`config.mk`:
```
export PLATFORM = asap7
export DESIGN_NAME = regfile_param
export DESIGN_NICKNAME = d
export VERILOG_FILES = /design/src/rtl/regfile_param.sv
export SDC_FILE = /design/constraint.sdc
export NUM_CORES = 2
export LEC_CHECK = 0
export ABC_CLOCK_PERIOD_IN_PS = 3120
export BUFFER_PORTS_ARGS = -buffer_cell BUFx4_ASAP7_75t_R
export CORE_ASPECT_RATIO = 0.8
export CORE_MARGIN = 3
export CORE_UTILIZATION = 45
export CORNER = BC
export CTS_CLUSTER_SIZE = 25
export DETAILED_ROUTE_END_ITERATION = 6
export GPL_ROUTABILITY_DRIVEN = 0
export PLACE_DENSITY = 0.6
export SETUP_SLACK_MARGIN = 15.0
export SYNTH_ARGS = -nofsm -noshare
export SYNTH_HDL_FRONTEND = slang
export SYNTH_SLANG_ARGS = --single-unit
```
`constraint.sdc`:
```
# times in ps, capacitances in fF
create_clock -name clock -period 3120 [get_ports clock]
set_clock_uncertainty 10 [all_clocks]
set_input_delay 312 -clock clock [delete_from_list [all_inputs] [get_ports clock]]
set_output_delay 312 -clock clock [all_outputs]
set_load 2 [all_outputs]
```
`src/rtl/regfile_param.sv`:
```
// ============================================================================
// Module   : regfile_param
// Purpose  : Parametrised decode-stage register file with a per-register
//            busy scoreboard for the pipeline hazard unit. Writeback writes
//            one register per cycle; decode reserves destination registers
//            and reads operands together with their busy status.
// Revision : 1.0 - initial release
//
// Ports
//   clock            in   system clock, all state updates on rising edge
//   ctrl_reset       in   asynchronous active-high reset
//   ctrl_writeEn     in   write strobe
//   ctrl_writeReg    in   write index
//   data_writeReg    in   write data
//   ctrl_reserveEn   in   mark ctrl_reserveReg busy
//   ctrl_reserveReg  in   index to reserve
//   ctrl_readReg     in   packed read indices, port p at [p*ADDR_WIDTH +: ADDR_WIDTH]
//   data_readReg     out  packed read data, same packing
//   busy_readReg     out  busy bit of the register addressed by each port
//   busy_count       out  number of registers currently busy
//
// Build option
//   REGFILE_BYPASS_EN  when defined, a read port addressing the register
//                      being written this cycle sees the write data (and the
//                      busy state that register will have after the edge).
// ============================================================================
`default_nettype none

module regfile_param #(
  parameter int DATA_WIDTH = 32,
  parameter int ADDR_WIDTH = 5,
  parameter int READ_PORTS = 2,
  parameter int ZERO_REG   = 1
) (
  input  logic                             clock,
  input  logic                             ctrl_reset,
  input  logic                             ctrl_writeEn,
  input  logic [ADDR_WIDTH-1:0]            ctrl_writeReg,
  input  logic [DATA_WIDTH-1:0]            data_writeReg,
  input  logic                             ctrl_reserveEn,
  input  logic [ADDR_WIDTH-1:0]            ctrl_reserveReg,
  input  logic [READ_PORTS*ADDR_WIDTH-1:0] ctrl_readReg,
  output logic [READ_PORTS*DATA_WIDTH-1:0] data_readReg,
  output logic [READ_PORTS-1:0]            busy_readReg,
  output logic [ADDR_WIDTH:0]              busy_count
);

  localparam int DEPTH    = 2 ** ADDR_WIDTH;
  localparam bit HAS_ZERO = (ZERO_REG != 0);

  // Flattened view of the storage, assembled from the per-register
  // generate blocks below.
  logic [DATA_WIDTH-1:0] regs [DEPTH];
  logic [DEPTH-1:0]      busy;
  logic [DEPTH-1:0]      busy_next;
  logic [ADDR_WIDTH:0]   count_next;

  // Accesses to the hardwired zero register are dropped here, so neither
  // the storage nor the scoreboard ever sees them.
  logic write_ok;
  logic reserve_ok;

  assign write_ok   = ctrl_writeEn   && !(HAS_ZERO && (ctrl_writeReg   == '0));
  assign reserve_ok = ctrl_reserveEn && !(HAS_ZERO && (ctrl_reserveReg == '0));

  // --------------------------------------------------------------------------
  // Scoreboard next state. The write clear is applied first and the reserve
  // set second, so a same-index write+reserve leaves the register busy: the
  // reservation belongs to a newer producer than the value being written.
  // --------------------------------------------------------------------------
  always_comb begin
    busy_next = busy;
    if (write_ok) begin
      busy_next[ctrl_writeReg] = 1'b0;
    end
    if (reserve_ok) begin
      busy_next[ctrl_reserveReg] = 1'b1;
    end
  end

  // The count is the popcount of the next busy vector, registered on the
  // same edge as the busy bits so the two can never disagree.
  always_comb begin
    count_next = '0;
    for (int i = 0; i < DEPTH; i++) begin
      count_next = count_next + {{ADDR_WIDTH{1'b0}}, busy_next[i]};
    end
  end

  always_ff @(posedge clock or posedge ctrl_reset) begin
    if (ctrl_reset) begin
      busy_count <= '0;
    end else begin
      busy_count <= count_next;
    end
  end

  // --------------------------------------------------------------------------
  // Per-register storage and busy flag.
  // --------------------------------------------------------------------------
  for (genvar i = 0; i < DEPTH; i++) begin : g_reg
    if (HAS_ZERO && (i == 0)) begin : g_zero
      assign regs[i] = '0;
      assign busy[i] = 1'b0;
    end else begin : g_store
      logic [DATA_WIDTH-1:0] value;
      logic                  busy_bit;

      always_ff @(posedge clock or posedge ctrl_reset) begin
        if (ctrl_reset) begin
          value    <= '0;
          busy_bit <= 1'b0;
        end else begin
          if (write_ok && (ctrl_writeReg == ADDR_WIDTH'(i))) begin
            value <= data_writeReg;
          end
          busy_bit <= busy_next[i];
        end
      end

      assign regs[i] = value;
      assign busy[i] = busy_bit;
    end
  end

  // --------------------------------------------------------------------------
  // Read ports: combinational, zero latency, fully independent.
  // --------------------------------------------------------------------------
  for (genvar p = 0; p < READ_PORTS; p++) begin : g_rd
    logic [ADDR_WIDTH-1:0] idx;
    logic [DATA_WIDTH-1:0] rdata;
    logic                  rbusy;

    assign idx = ctrl_readReg[p*ADDR_WIDTH +: ADDR_WIDTH];

    always_comb begin
      rdata = regs[idx];
      rbusy = busy[idx];
`ifdef REGFILE_BYPASS_EN
      // Forward the in-flight write. write_ok already excludes the zero
      // register; reset suppresses forwarding so outputs read zero at once.
      if (!ctrl_reset && write_ok && (idx == ctrl_writeReg)) begin
        rdata = data_writeReg;
        rbusy = ctrl_reserveEn && (ctrl_reserveReg == ctrl_writeReg);
      end
`endif
    end

    assign data_readReg[p*DATA_WIDTH +: DATA_WIDTH] = rdata;
    assign busy_readReg[p]                          = rbusy;
  end

endmodule

`default_nettype wire

```
Word level (Yosys, flattened, before mapping). Index checks and enable logic that the tools add are counted.

Bits in registers: 1029. Output and inout port bits: 72. Word-level logic and storage cells: 193.

Add/sub/neg operators: 31. Order comparisons: 8. Equality and inequality tests: 31. Mux-type cells: 16. Bitwise operators: 5. Reductions and logical operators: 39.

Operator list (count): binary-select mux 32 bit (select 5 bit) (2); 2-to-1 mux 32 bit (6); adder 6 x 1 -> 6 bit (26); equality test 5 bit (second input constant) (16); equality test 5 x 4 -> 1 bit (second input constant) (8); logical AND 1 bit (35); bitwise AND 32 bit (1); inverter 32 bit (1); OR 32 bit (1); less-than comparator 5 x 6 -> 1 bit (second input constant) (4); equality test 5 x 3 -> 1 bit (second input constant) (4); >= comparator 6 bit (second input constant) (2); inverter 5 -> 6 bit (2); binary-select mux 1 bit (select 5 bit) (2); demux 1 bit (select 5 bit) (2); equality test 5 x 2 -> 1 bit (second input constant) (2); >= comparator 5 x 1 -> 1 bit (second input constant) (2); zero test 5 bit (2); adder 5 x 1 -> 6 bit (1); adder 4 x 1 -> 5 bit (1); equality test 5 x 1 -> 1 bit (second input constant) (1); adder 3 x 1 -> 4 bit (1); 2-to-1 mux 1 bit (4); adder 2 x 1 -> 3 bit (1); 2 further kinds (3).

Logic depth before layout (Yosys ltp).
Depth after elaboration: 40. Mapped depth: 24. Depth with buffers taken out: 22.

Worst setup path after synthesis. OpenSTA, ideal clock, no wires.

Path type: in2reg. From: in ctrl_writeEn. To: reg busy_count[3]. Arrival: 864.3 ps. Required time: 3095.3 ps. Slack: 2231.1 ps. Cell stages on the path: 20. Path buffers: 2. Path through: BUFx2 > AND2x2 > AND3x1 > NAND2x1 > BUFx2 > AO32x1 > FAx1 > FAx1 > FAx1 > INVx1 > FAx1 > INVx1 > FAx1 > INVx1 > FAx1 > NOR2x1 > FAx1 > FAx1 > XNOR2x2 > XNOR2x2.

Elaborated cells on any way between the ends: 35.

RTL lines: start, declared (line 37) `input logic ctrl_writeEn,`; logical AND 1 bit (*) (line 63) `assign write_ok = ctrl_writeEn && !(HAS_ZERO && (ctrl_writeReg == '0));`; 2-to-1 mux 32 bit (*) (line 73) `if (write_ok) begin`; OR 32 bit (no line); 2-to-1 mux 32 bit (*) (line 76) `if (reserve_ok) begin`; net busy_next[5] (line 55) `logic [DEPTH-1:0] busy_next;`; adder 5 x 1 -> 6 bit (*) (line 86) `count_next = count_next + {{ADDR_WIDTH{1'b0}}, busy_next[i]};`; adder 6 x 1 -> 6 bit (*) (26 in a row) (line 86); net count_next[3] (line 56) `logic [ADDR_WIDTH:0] count_next;`; end signal, assigned (line 94) `busy_count <= count_next;`; end, declared (line 45) `output logic [ADDR_WIDTH:0] busy_count`.

Mark *: on every way through the listed nets, which the timed path passes. The rest lies on a longest branch. A chain may end at the register's enable or synchronous reset.

Final worst setup path.
From: in ctrl_readReg[0]. To: out data_readReg[31].

Cells in the longest elaborated chain, start to end: 4.

Ends and longest elaborated chain: start, declared (line 42) `input logic [READ_PORTS*ADDR_WIDTH-1:0] ctrl_readReg,`; inverter 5 -> 6 bit (implied by the code) (line 137) `rdata = regs[idx];`; binary-select mux 32 bit (select 5 bit) (line 137); 2-to-1 mux 32 bit (implied by the code) (2 in a row) (line 137); end, declared (line 43) `output logic [READ_PORTS*DATA_WIDTH-1:0] data_readReg,`.

Every way passes these cells. The select of a mux whose other input is x is not followed.

==> out/metrics.yaml <==
status: "finished, violations left"
violations: "slew limit"
ys_types: 35
cts.sinks: 1028
ys_seq_area_share_pct: 40.55
die_h_um: 47.33
antenna_left: 0
ir_drop_uv: 2067
ctsHoldBuffers: 0
clock_path_buffers: 3
wirelength_um: 34000
io_pins: 128
nFillCells: 10950
cpMaxStageDelayCell: "BUFx3"
clk_latency_ps: 84
max_freq_ghz: 0.8083
grt_max_degree: 120
fin_crit_ps: 1237
final_nets: 7841
postSynthAreaPerCell_um2: 0.1337
num_antenna_cells: 0
cts-buffers-inserted: 55
cts_tree: "done"
setup_tns_ps: 0
cts_resized: 0
critPathLaunchType: "input pin"
seq_area_um2: 389.7
rsz0062_at_grt: "no"
drv_cap: 0
hp-class: "reg2reg"
drc: 0
multi_input_area_um2: 497.0
clkSlewWorstSetupHoldPaths_ps: 16
relSlewSlack_pct: -42.53
cts_max_level: 2
holdPathStages: 1
yosysWarnings: 1
crit_required_ps: 2798
final-setup-viol-count: 0
dr.pass1.iters: 7
hold_viol: 0
row_count: 152
num_vias: 78260
critPathKind: "in2out"
cp_top_family: "buffers and inverters"
postCtsSetupBuffers: 0
cp_slowest_stage_delay_ps: 94
final_cell_mix: "NAND2x1, OA21x2, DFFASRHQNx1, TIEHIx1, OA211x2"
power_density_nw_per_um2: 1858
crit_arrival_ps: 915
die_w_um: 57.67
clockRootBuffer: "BUFx16f"
critPathBufInv: 5
drive_gt1_share_pct: 35.23
crit_fanout: 98
port_buffers: 126
ys.flop_type: "DFFASRHQNx1"
leakagePower_nw: 550.4
path_depth: 9
dpl.hpwl_um: 18270
holdWs_ps: 35.18
final_common_cell: "NAND2x1"
syn_inst: 7187
core_area_um2: 2119
viasPerCell: 9.471
ys_ff_latch: 1028
start_util_pct: 45.36
crit_chain: "BUFx12 -> BUFx6f -> BUFx3 -> BUFx3 -> OA211x2 -> OR4x1 -> OA211x2 -> AO21x1 -> BUFx4"
worst_pin_slew_ps: 456.1
maxSlewViolCount: 133
grt_pass1_wl_um: 46120
area_delta_synth_final_pct: 6.060
grt_pass1_vias: 62780
dieArea_um2: 2730
grt_use_total_pct: 14.15
synthArstFlopShare_pct: 100.0
overflow: 0
post-route-period-util_pct: 39.65
synthesis.area_um2: 961.1
endpoint_kind: "primary output"
drtIter0Drc: 2340
final_util_pct: 48.11
avgRoutedWirePerCell_um: 4.115
rr_worst_depth: 16
==> flip-flops by register name, indices dropped and copies added, names as in the netlist <==
register and flops:
busy_count 5, g.g_store.busy_bit 31, g.g_store.value 992
==> metal layers <==
layer / up-vias / routed length [um] / global-route usage, %
M7: - / 7 / 0.02813
M6: 4 / 15 / 0.006676
M5: 19 / 763 / 2.029
M4: 584 / 5713 / 5.532
M3: 7710 / 16060 / 28.26
M2: 45200 / 11450 / 33.19
M1: 24750 / - / -
==> synth_stat cells (2+ instances only) <==
master       instances  area (um2)
BUFx4f               4      0.4666
INVx1              428       18.72
INVx4                2      0.1750
OA21x2            1126       114.9
NOR2x1              77       6.736
NAND2x1           1299       113.6
OR3x1              135       11.81
OR4x1              136       13.88
AND2x2             274       23.97
MAJx2                2      0.2624
OR2x2              166       14.52
AO32x1              23       2.683
AND5x1               2      0.2333
XOR2x2               2      0.3208
AO21x1             692       60.54
BUFx2              665       48.48
BUFx6f              22       3.208
FAx1                23       4.695
AND2x4               2      0.2916
INVx3                4      0.2916
AND3x1               5      0.4374
OA211x2            788       91.91
BUFx3               57       4.986
AOI21x1             67       7.815
OAI22x1              5      0.7290
DFFASRHQNx1       1028       389.7
AO221x1              3      0.4374
AND4x1               7      0.7144
AOI211x1           132       23.09
XNOR2x2              6      0.9623
==> worst paths after layout <==
kind	slack (ps)	to	from
worst max-delay path	1883	data_readReg[31]	ctrl_readReg[0]
worst min-delay path	35	g_reg[24].g_store.busy_bit$_DFF_PP0_	g_reg[24].g_store.busy_bit$_DFF_PP0_
worst max register to register	2551	busy_count[3]$_DFF_PP0_	g_reg[9].g_store.busy_bit$_DFF_PP0_
worst min register to register	35	g_reg[24].g_store.busy_bit$_DFF_PP0_	g_reg[24].g_store.busy_bit$_DFF_PP0_
max in group asynchronous	2568	g_reg[8].g_store.value[2]$_DFFE_PP0P_	ctrl_reset
min in group asynchronous	242	g_reg[19].g_store.value[26]$_DFFE_PP0P_	ctrl_reset
==> final cells by class <==
class / instances / area share [%]
well taps: 458 / 1.310
repair buffers: 239 / 2.452
tie cells: 1029 / 4.415
clock buffers: 86 / 2.812
multi-input cells: 4975 / 48.75
inverters: 434 / 1.894
flip-flops and latches: 1028 / 38.23
clock inverters: 14 / 0.1316
==> stage by stage <==
stage	instance area, um2	worst slack (ps)	instances	power (mW)
finish	1019	1883	8263	1.894
global placement	988.7	2004	8161	1.423
global route	1019	1970	8263	1.939
detailed placement	988.7	2001	8161	1.427
CTS	1019	1998	8261	1.886
floorplan	1006	807.6	8214	1.398
==> power breakdown <==
group	leakage, nW	switching (mW)	total [mW]	internal, mW
clock	30.1	0.190	0.466	0.276
combinational	394	0.339	0.731	0.392
sequential	127	0.0906	0.697	0.606
total	550	0.620	1.89	1.27
==> kinds of logic (layout without fill, tap and decap cells) <==
| group | count (synthesis) | count (layout) | share of synthesized area, % |
|---|---|---|---|
| AO/OA/AOI/OAI | 2838 | 2838 | 31.46 |
| XOR/XNOR | 8 | 8 | 0.1335 |
| adder cells (fa/ha/maj) | 25 | 25 | 0.5158 |
| buffers and inverters | 1182 | 773 | 7.942 |
| flip-flops | 1028 | 1028 | 40.55 |
| other | 2 | 1029 | 0.009102 |
| AND/OR/NAND/NOR | 2104 | 2104 | 19.39 |
(Power assumes the default switching activity.)
